`config.mk`:
```
export PLATFORM = asap7
export DESIGN_NAME = imem_stream_loader_flat
export DESIGN_NICKNAME = d
export VERILOG_FILES = /design/src/rtl/imem_stream_loader_if.sv /design/src/rtl/imem_stream_loader.sv /design/src/flat_wrapper.sv
export SDC_FILE = /design/constraint.sdc
export NUM_CORES = 1
export LEC_CHECK = 0
export ABC_AREA = 1
export BUFFER_PORTS_ARGS = -buffer_cell BUFx4_ASAP7_75t_R
export CORE_ASPECT_RATIO = 1.1
export CORE_UTILIZATION = 55
export CORNER = TC
export CTS_BUF_LIST = BUFx8_ASAP7_75t_R
export DETAILED_ROUTE_END_ITERATION = 6
export GPL_TIMING_DRIVEN = 0
export PLACE_DENSITY = 0.8
export SLEW_MARGIN = 20
export SYNTH_ARGS = -nofsm -noshare
export SYNTH_HDL_FRONTEND = slang
export SYNTH_SLANG_ARGS = --single-unit
export TNS_END_PERCENT = 1
```
`constraint.sdc`:
```
# times in ps, capacitances in fF
create_clock -name clk -period 300 [get_ports clk]
set_input_delay 45 -clock clk [delete_from_list [all_inputs] [get_ports clk]]
set_output_delay 45 -clock clk [all_outputs]
set_load 5 [all_outputs]
```
`src/rtl/imem_stream_loader_if.sv`:
```
// Stream input and instruction-memory write port of the boot loader.
// The master side feeds the word stream and observes the imem write port.
interface imem_stream_loader_if #(
    parameter int AW = 10
);
    logic          s_valid;
    logic          s_ready;
    logic [31:0]   s_data;
    logic          imem_we;
    logic [AW-1:0] imem_addr;
    logic [31:0]   imem_wdata;

    modport master (
        output s_valid, s_data,
        input  s_ready, imem_we, imem_addr, imem_wdata
    );

    modport slave (
        input  s_valid, s_data,
        output s_ready, imem_we, imem_addr, imem_wdata
    );
endinterface

```
`src/rtl/imem_stream_loader.sv`:
```
// Boot-time loader: takes a framed word stream (header, payload, checksum),
// writes the payload into imem and releases the core only after a good checksum.
module imem_stream_loader #(
    parameter int          IMEM_DEPTH  = 1024,
    parameter int          HOLD_CYCLES = 4,
    parameter logic [15:0] MAGIC       = 16'hC0DE,
    localparam int         AW          = $clog2(IMEM_DEPTH)
) (
    input  logic                 clk,
    input  logic                 rst_n,
    input  logic                 start,
    imem_stream_loader_if.slave  bus,
    output logic                 cpu_rst_n,
    output logic                 busy,
    output logic                 done,
    output logic                 err,
    output logic [1:0]           err_code,
    output logic [AW:0]          words_loaded
);
    localparam int          HCW     = $clog2(HOLD_CYCLES + 1);
    localparam logic [HCW-1:0] HOLD_L = HCW'(HOLD_CYCLES);
    localparam logic [16:0] DEPTH_L = 17'(IMEM_DEPTH);
    localparam logic [AW:0] ONE_W   = (AW+1)'(1);

    typedef enum logic [2:0] {
        ST_IDLE, ST_HDR, ST_LOAD, ST_CHK, ST_RELEASE, ST_DONE, ST_ERROR
    } state_t;

    state_t          state_r, state_s;
    logic            s_ready_r, imem_we_r, cpu_rst_n_r, busy_r, done_r, err_r;
    logic [AW-1:0]   imem_addr_r;
    logic [31:0]     imem_wdata_r, checksum_r;
    logic [1:0]      err_code_r, err_code_s;
    logic [AW:0]     words_loaded_r, len_r;
    logic [HCW-1:0]  hold_cnt_r;
    logic            xfer_s, bad_magic_s, bad_len_s, last_word_s;
    logic            start_acc_s, hdr_ok_s, load_xfer_s;

    // s_ready is registered from the next state, so it always matches state_r
    assign xfer_s      = bus.s_valid && s_ready_r;
    assign bad_magic_s = (bus.s_data[31:16] != MAGIC);
    assign bad_len_s   = (bus.s_data[15:0] == 16'd0) || ({1'b0, bus.s_data[15:0]} > DEPTH_L);
    assign last_word_s = ((words_loaded_r + ONE_W) == len_r);

    // FSM state register
    always_ff @(posedge clk or negedge rst_n) begin
        if (!rst_n) begin
            state_r <= ST_IDLE;
        end else begin
            state_r <= state_s;
        end
    end

    // FSM next-state and error classification
    always_comb begin
        state_s     = state_r;
        err_code_s  = err_code_r;
        start_acc_s = 1'b0;
        hdr_ok_s    = 1'b0;
        load_xfer_s = 1'b0;
        case (state_r)
            ST_IDLE, ST_DONE, ST_ERROR: begin
                if (start) begin
                    state_s     = ST_HDR;
                    err_code_s  = 2'd0;
                    start_acc_s = 1'b1;
                end else begin
                    state_s = state_r;
                end
            end
            ST_HDR: begin
                if (xfer_s) begin
                    if (bad_magic_s) begin
                        state_s    = ST_ERROR;
                        err_code_s = 2'd1;
                    end else if (bad_len_s) begin
                        state_s    = ST_ERROR;
                        err_code_s = 2'd2;
                    end else begin
                        state_s  = ST_LOAD;
                        hdr_ok_s = 1'b1;
                    end
                end else begin
                    state_s = ST_HDR;
                end
            end
            ST_LOAD: begin
                load_xfer_s = xfer_s;
                if (xfer_s && last_word_s) begin
                    state_s = ST_CHK;
                end else begin
                    state_s = ST_LOAD;
                end
            end
            ST_CHK: begin
                if (xfer_s) begin
                    if (bus.s_data == checksum_r) begin
                        state_s = ST_RELEASE;
                    end else begin
                        state_s    = ST_ERROR;
                        err_code_s = 2'd3;
                    end
                end else begin
                    state_s = ST_CHK;
                end
            end
            ST_RELEASE: begin
                if (hold_cnt_r == HOLD_L) begin
                    state_s = ST_DONE;
                end else begin
                    state_s = ST_RELEASE;
                end
            end
            default: begin
                state_s    = ST_IDLE;
                err_code_s = 2'd0;
            end
        endcase
    end

    // Registered status outputs, decoded from the state being entered
    always_ff @(posedge clk or negedge rst_n) begin
        if (!rst_n) begin
            s_ready_r   <= 1'b0;
            cpu_rst_n_r <= 1'b0;
            busy_r      <= 1'b0;
            done_r      <= 1'b0;
            err_r       <= 1'b0;
            err_code_r  <= 2'd0;
        end else begin
            s_ready_r   <= (state_s == ST_HDR) || (state_s == ST_LOAD) || (state_s == ST_CHK);
            busy_r      <= (state_s == ST_HDR) || (state_s == ST_LOAD) ||
                           (state_s == ST_CHK) || (state_s == ST_RELEASE);
            cpu_rst_n_r <= (state_s == ST_DONE);
            done_r      <= (state_s == ST_DONE);
            err_r       <= (state_s == ST_ERROR);
            err_code_r  <= err_code_s;
        end
    end

    // Payload write port, running checksum, word count and release hold counter
    always_ff @(posedge clk or negedge rst_n) begin
        if (!rst_n) begin
            imem_we_r      <= 1'b0;
            imem_addr_r    <= '0;
            imem_wdata_r   <= 32'd0;
            checksum_r     <= 32'd0;
            words_loaded_r <= '0;
            len_r          <= '0;
            hold_cnt_r     <= '0;
        end else begin
            imem_we_r <= load_xfer_s;
            if (start_acc_s) begin
                words_loaded_r <= '0;
                checksum_r     <= 32'd0;
            end else if (load_xfer_s) begin
                imem_addr_r    <= words_loaded_r[AW-1:0];
                imem_wdata_r   <= bus.s_data;
                checksum_r     <= checksum_r + bus.s_data;
                words_loaded_r <= words_loaded_r + ONE_W;
            end
            // length already range-checked, so it fits in AW+1 bits
            if (hdr_ok_s) begin
                len_r <= bus.s_data[AW:0];
            end
            if (state_r == ST_RELEASE) begin
                hold_cnt_r <= hold_cnt_r + HCW'(1);
            end else begin
                hold_cnt_r <= '0;
            end
        end
    end

    assign bus.s_ready     = s_ready_r;
    assign bus.imem_we     = imem_we_r;
    assign bus.imem_addr   = imem_addr_r;
    assign bus.imem_wdata  = imem_wdata_r;
    assign cpu_rst_n       = cpu_rst_n_r;
    assign busy            = busy_r;
    assign done            = done_r;
    assign err             = err_r;
    assign err_code        = err_code_r;
    assign words_loaded    = words_loaded_r;
endmodule
```
`src/flat_wrapper.sv`:
```
// flat-port wrapper written by rule: the top's interface ports become plain ports
module imem_stream_loader_flat 
#(
    parameter int          IMEM_DEPTH  = 1024,
    parameter int          HOLD_CYCLES = 4,
    parameter logic [15:0] MAGIC       = 16'hC0DE,
    localparam int         AW          = $clog2(IMEM_DEPTH)
)
  (clk, rst_n, start, cpu_rst_n, busy, done, err, err_code, words_loaded, bus_s_valid, bus_s_data, bus_s_ready, bus_imem_we, bus_imem_addr, bus_imem_wdata);
  imem_stream_loader_if bus_i ();
  input  logic clk;
  input  logic rst_n;
  input  logic start;
  output logic cpu_rst_n;
  output logic busy;
  output logic done;
  output logic err;
  output logic [1:0] err_code;
  output logic [AW:0] words_loaded;
  input wire logic [$bits(bus_i.s_valid)-1:0] bus_s_valid;
  input wire logic [$bits(bus_i.s_data)-1:0] bus_s_data;
  output wire logic [$bits(bus_i.s_ready)-1:0] bus_s_ready;
  output wire logic [$bits(bus_i.imem_we)-1:0] bus_imem_we;
  output wire logic [$bits(bus_i.imem_addr)-1:0] bus_imem_addr;
  output wire logic [$bits(bus_i.imem_wdata)-1:0] bus_imem_wdata;
  assign bus_i.s_valid = bus_s_valid;
  assign bus_i.s_data = bus_s_data;
  assign bus_s_ready = bus_i.s_ready;
  assign bus_imem_we = bus_i.imem_we;
  assign bus_imem_addr = bus_i.imem_addr;
  assign bus_imem_wdata = bus_i.imem_wdata;
  imem_stream_loader #(.IMEM_DEPTH(IMEM_DEPTH), .HOLD_CYCLES(HOLD_CYCLES), .MAGIC(MAGIC)) u_core (.clk(clk), .rst_n(rst_n), .start(start), .bus(bus_i), .cpu_rst_n(cpu_rst_n), .busy(busy), .done(done), .err(err), .err_code(err_code), .words_loaded(words_loaded));
endmodule
```
==> flow_metrics.tcl, run 1 <==
set metrics [dict create \
    run_status "complete, but fails checks" \
    failed_checks "setup timing" \
    min_period_over_period 1.10 \
    global_route.usage.total 0.123 \
    final_layout_size_suffix_gt1_frac 0.271 \
    vias 9280 \
    pwr-share-seq 0.251 \
    layout-area-overhead-vs-synth_pct 20.8 \
    critical_path.cell_chain "BUFx3, XOR2x2, NOR2x1, AO21x2, AOI21x1, BUFx3, OAI21x1, INVx1, OAI21x1, AO21x1, OAI21x1" \
    maxClockFrequency_ghz 3.03 \
    regToRegSetupSlack_ps -30 \
    worstPathBufferInverterCount 3 \
    multiInputGateArea_um2 67.5 \
    overflow 0 \
    timing.critical_path.mode_cell "OAI21x1_ASAP7_75t_R" \
    synth_compound_area_frac 0.216 \
    layout.nets 1230 \
    synth-warning-count 1 \
    cts-root-buf "BUFx8_ASAP7_75t_R" \
    finalPower_mw 2.60 \
    route.detailed.vias_per_inst 7.08 \
    tritoncts "done" \
    dieWidth_um 16.0 \
    path_depth 11 \
    initialDrtViolationCount 121 \
    power.clock.fraction 0.120 \
    detail_route.wl_per_cell_um 2.11 \
    layout.cells.most_common "INVx1_ASAP7_75t_R" \
    antenna_cells 0 \
    filler_cell_count 1156 \
    clock_transition_at_path_regs_ps 23 \
    maxCapViolCount 0 \
    grt_first_pass_wirelength_um 4310 \
    yosysUniqueCellTypes 32 \
    worst_r2r_path_depth 11 \
    switching_part_of_the_total 0.472 \
    layout.cells.most_common_list "INVx1_ASAP7_75t_R, AO21x1_ASAP7_75t_R, DFFASRHQNx1_ASAP7_75t_R, TIEHIx1_ASAP7_75t_R, BUFx4_ASAP7_75t_R" \
    count_of_clock_tree_sinks 109 \
    critPathLaunch "u_core.checksum_r[1]$_DFFE_PN0P_" \
    setup_viol 26 \
    fin_skew_ps 5.53 \
    drt-pass1-iter-count 4 \
    worstPathArrival_ps 370 \
    critPathRequiredTime_ps 340 \
    crit_reg_reg_startpoint "u_core.checksum_r[1]$_DFFE_PN0P_" \
    initial_utilization 0.561 \
    core_region_area_um2 210 \
    finalWorstPathRequiredPeriod_ps 330 \
    drc_errors 0 \
    cp-end-kind "flop" \
    max-clock-path-buffers 2 \
    startpoint_type "flop" \
    vdd_drop_max_v 0.00521 \
    power.density_cell_area_nw_per_um2 18300 \
    cts_made_buffers 9 \
    yosysSeqAreaShare 0.351 \
    finalWeightedCongestion 0.608 \
    port_buffers 96 \
    internal_power_mw 1.37 \
    min-delay-path-class "in2async" \
    die_h_um 17.3 \
    worst_pin_slew_ps 100 \
    critical-path-max-stage-delay_ps 69 \
    path_class "reg2reg" \
    utilization 0.678 \
    hpwl_um 2190 \
    rsz0062_at_grt "true" \
    synth_async_sr_flop_share 1.00 \
    floorplan.io_pins 97 \
    power_frac_comb 0.629 \
    postLayoutSetupSlackWorst_ps -30.1 \
    drt-total-wl_um 2770 \
    synth_area_um2 118 \
    finalHoldViolations 0 \
    synthSimpleGateAreaFrac 0.270 \
    switching_power_mw 1.23 \
    syn_avg_cell_area_um2 0.123 \
    cellLeakagePower_nw 116 \
    register_area_um2 41.3 \
    syn-instance-count 954 \
    synth-adder-area-share 0.00396 \
    max_slew_headroom 0.686 \
    floorplan.rows 56 \
    synth_seq_cells 109 \
    insertion_delay_ps 60 \
    critical_path.max_fanout 3 \
    slew_viol_final 0 \
    die_area_um2 277 \
    cts_max_level 3 \
    final-instance-count-excl-fill 1310 \
    synth_comb_area_leader "simple AND/OR/NAND/NOR gates" \
    number_of_placed_cells_counting_well_taps 1272 \
    synth-xor-area-share 0.0776 \
    synth_ff_type "DFFASRHQNx1_ASAP7_75t_R" \
    largest_net_degree_at_the_start_of_global_routing 44 \
    postRouteAntennaNets 0 \
    number_of_global_route_vias_before_repair 8512 \
    critPathSlowestCell "DFFASRHQNx1_ASAP7_75t_R" \
    summed_negative_setup_slack_over_all_endpoints_ps -445 \
    path_delay_family "compound AO/OA/AOI/OAI gates" \
]
==> repair_timing <==
item                                   CTS  global route
endpoints found under the hold margin    6             0
gates resized for setup                 24            13
setup buffers                           15             6
hold buffers                             1             0
pin swaps                               21            25
setup endpoints to repair               51            51
==> final timing paths <==
kind / end
min: u_core.checksum_r[20]$_DFFE_PN0P_
min in group clk: u_core.len_r[4]$_DFFE_PN0P_
max: u_core.checksum_r[29]$_DFFE_PN0P_
min reg2reg: u_core.len_r[7]$_DFFE_PN0P_
max reg2reg: u_core.checksum_r[29]$_DFFE_PN0P_
max in group asynchronous: u_core.state_r[2]$_DFF_PN0_
==> cell usage after synthesis, types with 2 or more instances <==
library cell             instances  area share
AO21x1_ASAP7_75t_R             116       0.086
AND5x1_ASAP7_75t_R               2      0.0020
AOI211x1_ASAP7_75t_R             2      0.0030
DFFASRHQNx1_ASAP7_75t_R        109        0.35
NAND3x1_ASAP7_75t_R             11       0.015
AOI21x1_ASAP7_75t_R             29       0.029
OA21x2_ASAP7_75t_R               9      0.0078
NOR3x1_ASAP7_75t_R               4      0.0054
NOR2x1_ASAP7_75t_R              87       0.065
XOR2x2_ASAP7_75t_R              39       0.053
MAJx2_ASAP7_75t_R                2      0.0022
NAND2x2_ASAP7_75t_R              3      0.0037
AO32x1_ASAP7_75t_R              12       0.012
BUFx2_ASAP7_75t_R               24       0.015
AND4x1_ASAP7_75t_R              24       0.021
XNOR2x2_ASAP7_75t_R             18       0.025
AND3x1_ASAP7_75t_R              60       0.045
NAND2x1_ASAP7_75t_R             66       0.049
OAI21x1_ASAP7_75t_R             61       0.060
AND2x2_ASAP7_75t_R              63       0.047
INVx2_ASAP7_75t_R                6      0.0030
NOR2x2_ASAP7_75t_R               3      0.0037
OR4x1_ASAP7_75t_R                3      0.0026
OR3x1_ASAP7_75t_R               16       0.012
OAI22x1_ASAP7_75t_R             13       0.016
INVx1_ASAP7_75t_R              166       0.062
==> flip-flops by register name, summed over array words and instances (netlist names), 2 cells and up <==
| name | count |
|---|---|
| u_core.words_loaded | 11 |
| u_core.state_r | 3 |
| u_core.bus.imem_addr | 10 |
| u_core.bus.imem_wdata | 32 |
| u_core.hold_cnt_r | 3 |
| u_core.err_code | 2 |
| u_core.checksum_r | 32 |
| u_core.len_r | 11 |
==> cells by family (layout without fill, tap and decap cells) <==
family | count (synthesis) | count (layout)
xor+xnor | 57 | 57
compound gates | 244 | 244
flops | 109 | 109
fa+ha+maj | 3 | 3
simple gates | 342 | 342
buf+inv | 198 | 334
other cells | 1 | 109
==> metal layers <==
metal,global-route usage,wire [µm]
M7,0,0
M6,0,0
M5,0.0267,79
M4,0.0252,346
M3,0.260,1420
M2,0.287,927
==> power by group through the flow <==
stage	clock network [mW]	logic (mW)	registers, mW
floorplan	0	1.24	0.658
global placement	0	1.53	0.668
detailed placement	0	1.55	0.670
CTS	0.312	1.61	0.653
global route	0.325	1.70	0.661
finish	0.311	1.63	0.653
==> area by class of cell <==
class / instances / share of cell area
clock inverter: 7 / 0.00943
sequential: 109 / 0.290
clock buffer: 9 / 0.0111
tie: 109 / 0.0335
buffer: 25 / 0.0153
tap: 112 / 0.0230
multi-input combinational: 646 / 0.475
timing repair buffer: 120 / 0.0876
inverter: 173 / 0.0551
==> metrics by stage <==
stage	instance area, µm²	hold slack, ps	setup WS [ps]
4_1_cts	141	9.37	-30.5
5_1_grt	142	7.96	-38.9
3_3_place_gp	136	56.8	-62.6
6_report	142	7.49	-30.1
2_1_floorplan	123	23.8	-21.7
3_5_place_dp	136	57.6	-66.5
Power figures use the tool's default switching activity.
==> run 2: changes to the inputs <==
Settings changed: GPL_TIMING_DRIVEN 0 to unset.
==> flow_metrics.tcl, run 2 (same netlist as run 1, synthesis figures left out) <==
set metrics [dict create \
    run_status "complete, but fails checks" \
    failed_checks "setup timing" \
    route.detailed.vias_per_inst 6.84 \
    critical_path.cell_chain "NOR2x1, FAx1, OR3x1, NAND2x1, AOI21x1, NOR2x1, NOR2x1, OA21x2, AND2x2, OAI21x1" \
    max_slew_headroom 0.637 \
    die_h_um 17.3 \
    worstPathBufferInverterCount 0 \
    timing.critical_path.mode_cell "NOR2x1_ASAP7_75t_R" \
    hpwl_um 2260 \
    min_period_over_period 1.07 \
    cellLeakagePower_nw 132 \
    floorplan.rows 56 \
    global_route.usage.total 0.125 \
    power.density_cell_area_nw_per_um2 18400 \
    grt_first_pass_wirelength_um 4460 \
    finalWeightedCongestion 0.623 \
    fin_worst_hold_slack_ps 10.6 \
    count_of_clock_tree_sinks 109 \
    worst_pin_slew_ps 116 \
    maxCapViolCount 0 \
    path_class "reg2reg" \
    max-clock-path-buffers 2 \
    layout-area-overhead-vs-synth_pct 28.4 \
    internal_power_mw 1.52 \
    slew_viol_final 0 \
    initial_utilization 0.561 \
    overflow 0 \
    cts_max_level 3 \
    critical-path-max-stage-delay_ps 68 \
    vdd_drop_max_v 0.00763 \
    multiInputGateArea_um2 67.2 \
    initialDrtViolationCount 173 \
    critical_path.max_fanout 3 \
    design_area_um2 151 \
    worstPathArrival_ps 359 \
    layout.cells.most_common_list "INVx1_ASAP7_75t_R, BUFx3_ASAP7_75t_R, AO21x1_ASAP7_75t_R" \
    placement.cell_area_um2 148 \
    insertion_delay_ps 58 \
    number_of_global_route_vias_before_repair 9000 \
    largest_net_degree_at_the_start_of_global_routing 50 \
    path_delay_family "simple AND/OR/NAND/NOR gates" \
    worst_r2r_path_depth 10 \
    setup_viol 25 \
    path_depth 10 \
    pwr-share-seq 0.228 \
    detail_route.wl_per_cell_um 1.98 \
    final-instance-count-excl-fill 1411 \
    layout.nets 1331 \
    finalWorstPathRequiredPeriod_ps 320 \
    fin_skew_ps 5.18 \
    port_buffers 96 \
    drt-pass1-iter-count 3 \
    switching_part_of_the_total 0.451 \
    rsz0062_at_grt "true" \
    die_area_um2 277 \
    postRouteAntennaNets 0 \
    layout.cells.most_common "INVx1_ASAP7_75t_R" \
    summed_negative_setup_slack_over_all_endpoints_ps -243 \
    number_of_placed_cells_counting_well_taps 1391 \
    drc_errors 0 \
    tritoncts "done" \
    switching_power_mw 1.25 \
    filler_cell_count 1095 \
    postLayoutSetupSlackWorst_ps -20.1 \
    finalHoldViolations 0 \
    critPathRequiredTime_ps 339 \
    critPathSlowestCell "DFFASRHQNx1_ASAP7_75t_R" \
    floorplan.io_pins 97 \
    final_layout_size_suffix_gt1_frac 0.318 \
    cp-end-kind "flop" \
    dieWidth_um 16.0 \
    power_frac_comb 0.663 \
    core_region_area_um2 210 \
    maxClockFrequency_ghz 3.12 \
    power.clock.fraction 0.109 \
    vias 9646 \
    drt-total-wl_um 2800 \
    startpoint_type "flop" \
    clock_transition_at_path_regs_ps 24 \
    antenna_cells 0 \
    cts-root-buf "BUFx8_ASAP7_75t_R" \
    min-delay-path-class "in2async" \
    cts_made_buffers 9 \
    register_area_um2 41.3 \
]
run 2: cell count changes in the layout (fill, tap and decap cells not counted), sizes merged:
cell and change:
BUF +101, CKINVDC +1, INV -1
run 2: final timing paths:
kind                                                  startpoint                           endpoint  slack, ps
worst max-delay path            u_core.checksum_r[0]$_DFFE_PN0P_  u_core.checksum_r[18]$_DFFE_PN0P_        -20
worst min-delay path                                       rst_n  u_core.checksum_r[26]$_DFFE_PN0P_         11
worst max register to register  u_core.checksum_r[0]$_DFFE_PN0P_  u_core.checksum_r[18]$_DFFE_PN0P_        -20
worst min register to register       u_core.len_r[6]$_DFFE_PN0P_        u_core.len_r[6]$_DFFE_PN0P_         56
max in group asynchronous                                  rst_n     u_core.hold_cnt_r[1]$_DFF_PN0_        189
min in group clk                                   bus_s_data[1]   u_core.checksum_r[1]$_DFFE_PN0P_         30
run 2: area by class of cell:
class,count,share of cell area
Multi-Input combinational cell,646,0.444
Sequential cell,109,0.273
Timing Repair Buffer,246,0.159
Inverter,173,0.0511
Tie cell,109,0.0315
Tap cell,112,0.0216
Clock buffer,9,0.0104
Clock inverter,7,0.00954
run 2: power groups by stage:
stage / Combinational [mW] / Sequential, mW / Clock, mW
floorplan: 1.24 / 0.658 / 0
global placement: 1.80 / 0.642 / 0
detailed placement: 1.82 / 0.644 / 0
CTS: 1.83 / 0.634 / 0.303
global route: 1.91 / 0.641 / 0.316
finish: 1.84 / 0.633 / 0.302
run 2: stage by stage:
stage	setup WS (ps)	util	power [mW]
final	-20.1	0.721	2.78
after detailed placement	-31.1	0.703	2.46
after global routing	-31.0	0.721	2.87
after floorplan	-21.7	-	1.89
after global placement	-29.0	0.703	2.44
after CTS	-21.3	0.718	2.76
run 2: what timing repair did:
action | CTS | global route
hold buffers | 0 | 1
endpoints found under the hold margin | 0 | 7
setup buffers | 0 | 3
endpoints found under the setup margin | 23 | 27
pin swaps | 16 | 11
gates resized for setup | 5 | 3
run 2: metal layers:
layer  up-vias  track usage  wire [µm]
M7           -     0.000411          0
M6           2     0.000696          7
M5           6       0.0273         84
M4          97       0.0335        372
M3         708        0.265       1420
M2        5161        0.285        906
M1        3672            -          -
==> run 3: changes to the inputs <==
Settings changed: PLACE_DENSITY 0.8 to unset, PLACE_DENSITY_LB_ADDON set to 0.12.
==> flow_metrics.tcl, run 3 (same netlist as run 1, synthesis figures left out) <==
set metrics [dict create \
    dpl_worst_slack_ps -29.7 \
    floorplan.rows 56 \
    largest_net_degree_at_the_start_of_global_routing 51 \
    finalPower_mw 2.76 \
    route.detailed.vias_per_inst 6.83 \
    overflow 0 \
    min_period_over_period 1.08 \
    rsz0062_at_grt "true" \
    drt-pass1-iter-count 4 \
    tritoncts "done" \
    setup_viol 23 \
    internal_power_mw 1.51 \
    finalWeightedCongestion 0.614 \
    critical_path.cell_chain "BUFx3, XOR2x2, XOR2x2, NAND3x1, NOR3x1, NAND2x1, NOR2x1, BUFx3, AOI21x1, NAND3x1, NAND2x2" \
    cp-end-kind "flop" \
    core_region_area_um2 210 \
    critical-path-max-stage-delay_ps 73 \
    floorplan.io_pins 97 \
    initial_utilization 0.561 \
    layout-area-overhead-vs-synth_pct 27.4 \
    slew_viol_final 0 \
    dieWidth_um 16.0 \
    filler_cell_count 1172 \
    final_layout_size_suffix_gt1_frac 0.314 \
    placement.cell_area_um2 146 \
    worst_pin_slew_ps 82.4 \
    worstPathArrival_ps 365 \
    vias 9581 \
    global_route.usage.total 0.125 \
    hpwl_um 2260 \
    finalHoldViolations 0 \
    die_area_um2 277 \
    worstPathBufferInverterCount 2 \
    drc_errors 0 \
    cts-root-buf "BUFx8_ASAP7_75t_R" \
    switching_power_mw 1.25 \
    layout.cells.most_common_list "INVx1_ASAP7_75t_R, BUFx3_ASAP7_75t_R, AO21x1_ASAP7_75t_R" \
    count_of_clock_tree_sinks 109 \
    postLayoutSetupSlackWorst_ps -23.9 \
    critPathSlowestCell "DFFASRHQNx1_ASAP7_75t_R" \
    power.density_cell_area_nw_per_um2 18400 \
    die_h_um 17.3 \
    max_slew_headroom 0.742 \
    failed_checks "setup timing" \
    port_buffers 96 \
    maxClockFrequency_ghz 3.09 \
    finalWorstPathRequiredPeriod_ps 324 \
    number_of_global_route_vias_before_repair 8756 \
    pwr-share-seq 0.228 \
    power_frac_comb 0.658 \
    initialDrtViolationCount 225 \
    maxCapViolCount 0 \
    detail_route.wl_per_cell_um 1.98 \
    cts_max_level 3 \
    startpoint_type "flop" \
    layout.cells.most_common "INVx1_ASAP7_75t_R" \
    max-clock-path-buffers 2 \
    regToRegSetupSlack_ps -24 \
    design_area_um2 150 \
    switching_part_of_the_total 0.454 \
    antenna_cells 0 \
    cellLeakagePower_nw 130 \
    insertion_delay_ps 61 \
    clock_transition_at_path_regs_ps 26 \
    min-delay-path-class "in2async" \
    power.clock.fraction 0.113 \
    path_class "reg2reg" \
    grt_first_pass_wirelength_um 4400 \
    vdd_drop_max_v 0.00555 \
    postRouteAntennaNets 0 \
    layout.nets 1322 \
    run_status "complete, but fails checks" \
    critical_path.max_fanout 2 \
    critPathRequiredTime_ps 341 \
    fin_skew_ps 5.69 \
    path_delay_family "simple AND/OR/NAND/NOR gates" \
    cts_made_buffers 9 \
    drt-total-wl_um 2780 \
]
run 3: cell count changes in the layout (fill, tap and decap cells not counted), sizes merged:
| cell | before | now |
|---|---|---|
| BUF | 255 | 246 |
run 3: area by class of cell:
cell class | instances | area, µm² | area share
tie cells | 109 | 4.77 | 0.0318
inverters | 173 | 7.76 | 0.0517
clock buffers | 9 | 1.57 | 0.0105
clock inverters | 7 | 1.53 | 0.0102
repair buffers | 237 | 22.8 | 0.152
multi-input cells | 646 | 67.0 | 0.447
well taps | 112 | 3.27 | 0.0218
flip-flops and latches | 109 | 41.3 | 0.275
run 3: stage by stage:
stage	setup TNS, ps	std cells	util	hold slack [ps]
after floorplan	-166	1062	-	23.8
after global placement	-349	1383	0.698	56.9
after detailed placement	-449	1383	0.698	57.7
after CTS	-240	1402	0.714	9.62
after global routing	-454	1402	0.715	8.72
final	-228	1402	0.715	9.22
run 3: final timing paths:
check,from,to,cells past startpoint
min in group clk,bus_s_data[24],u_core.bus.imem_wdata[24]$_DFFE_PN0P_,3
setup reg to reg,u_core.words_loaded[1]$_DFFE_PN0P_,u_core.busy$_DFF_PN0_,11
hold / removal,rst_n,u_core.checksum_r[19]$_DFFE_PN0P_,2
setup / recovery,u_core.words_loaded[1]$_DFFE_PN0P_,u_core.busy$_DFF_PN0_,11
max in group asynchronous,rst_n,u_core.bus.imem_addr[5]$_DFFE_PN0P_,3
hold reg to reg,u_core.len_r[7]$_DFFE_PN0P_,u_core.len_r[7]$_DFFE_PN0P_,1
run 3: routing by layer:
layer  wire length, µm  global-route usage  vias up
M1                   -                   -     3655
M2                1000               0.307     5217
M3                1380               0.256      621
M4                 320              0.0215       84
M5                  71              0.0261        2
M6                   0                   0        2
M7                   1                   0        -
run 3: timing repair:
action / CTS / global route
setup buffers: 2 / 0
setup endpoints to repair: 43 / 55
hold buffers: 1 / 0
gates resized for setup: 6 / 3
pin swaps: 14 / 10
hold endpoints to repair: 27 / 0
run 3: power groups by stage:
stage	combinational (mW)	clock, mW	sequential, mW
final	1.82	0.313	0.631
after global routing	1.89	0.329	0.639
after CTS	1.81	0.315	0.631
after detailed placement	1.80	0	0.644
after global placement	1.79	0	0.641
after floorplan	1.24	0	0.658
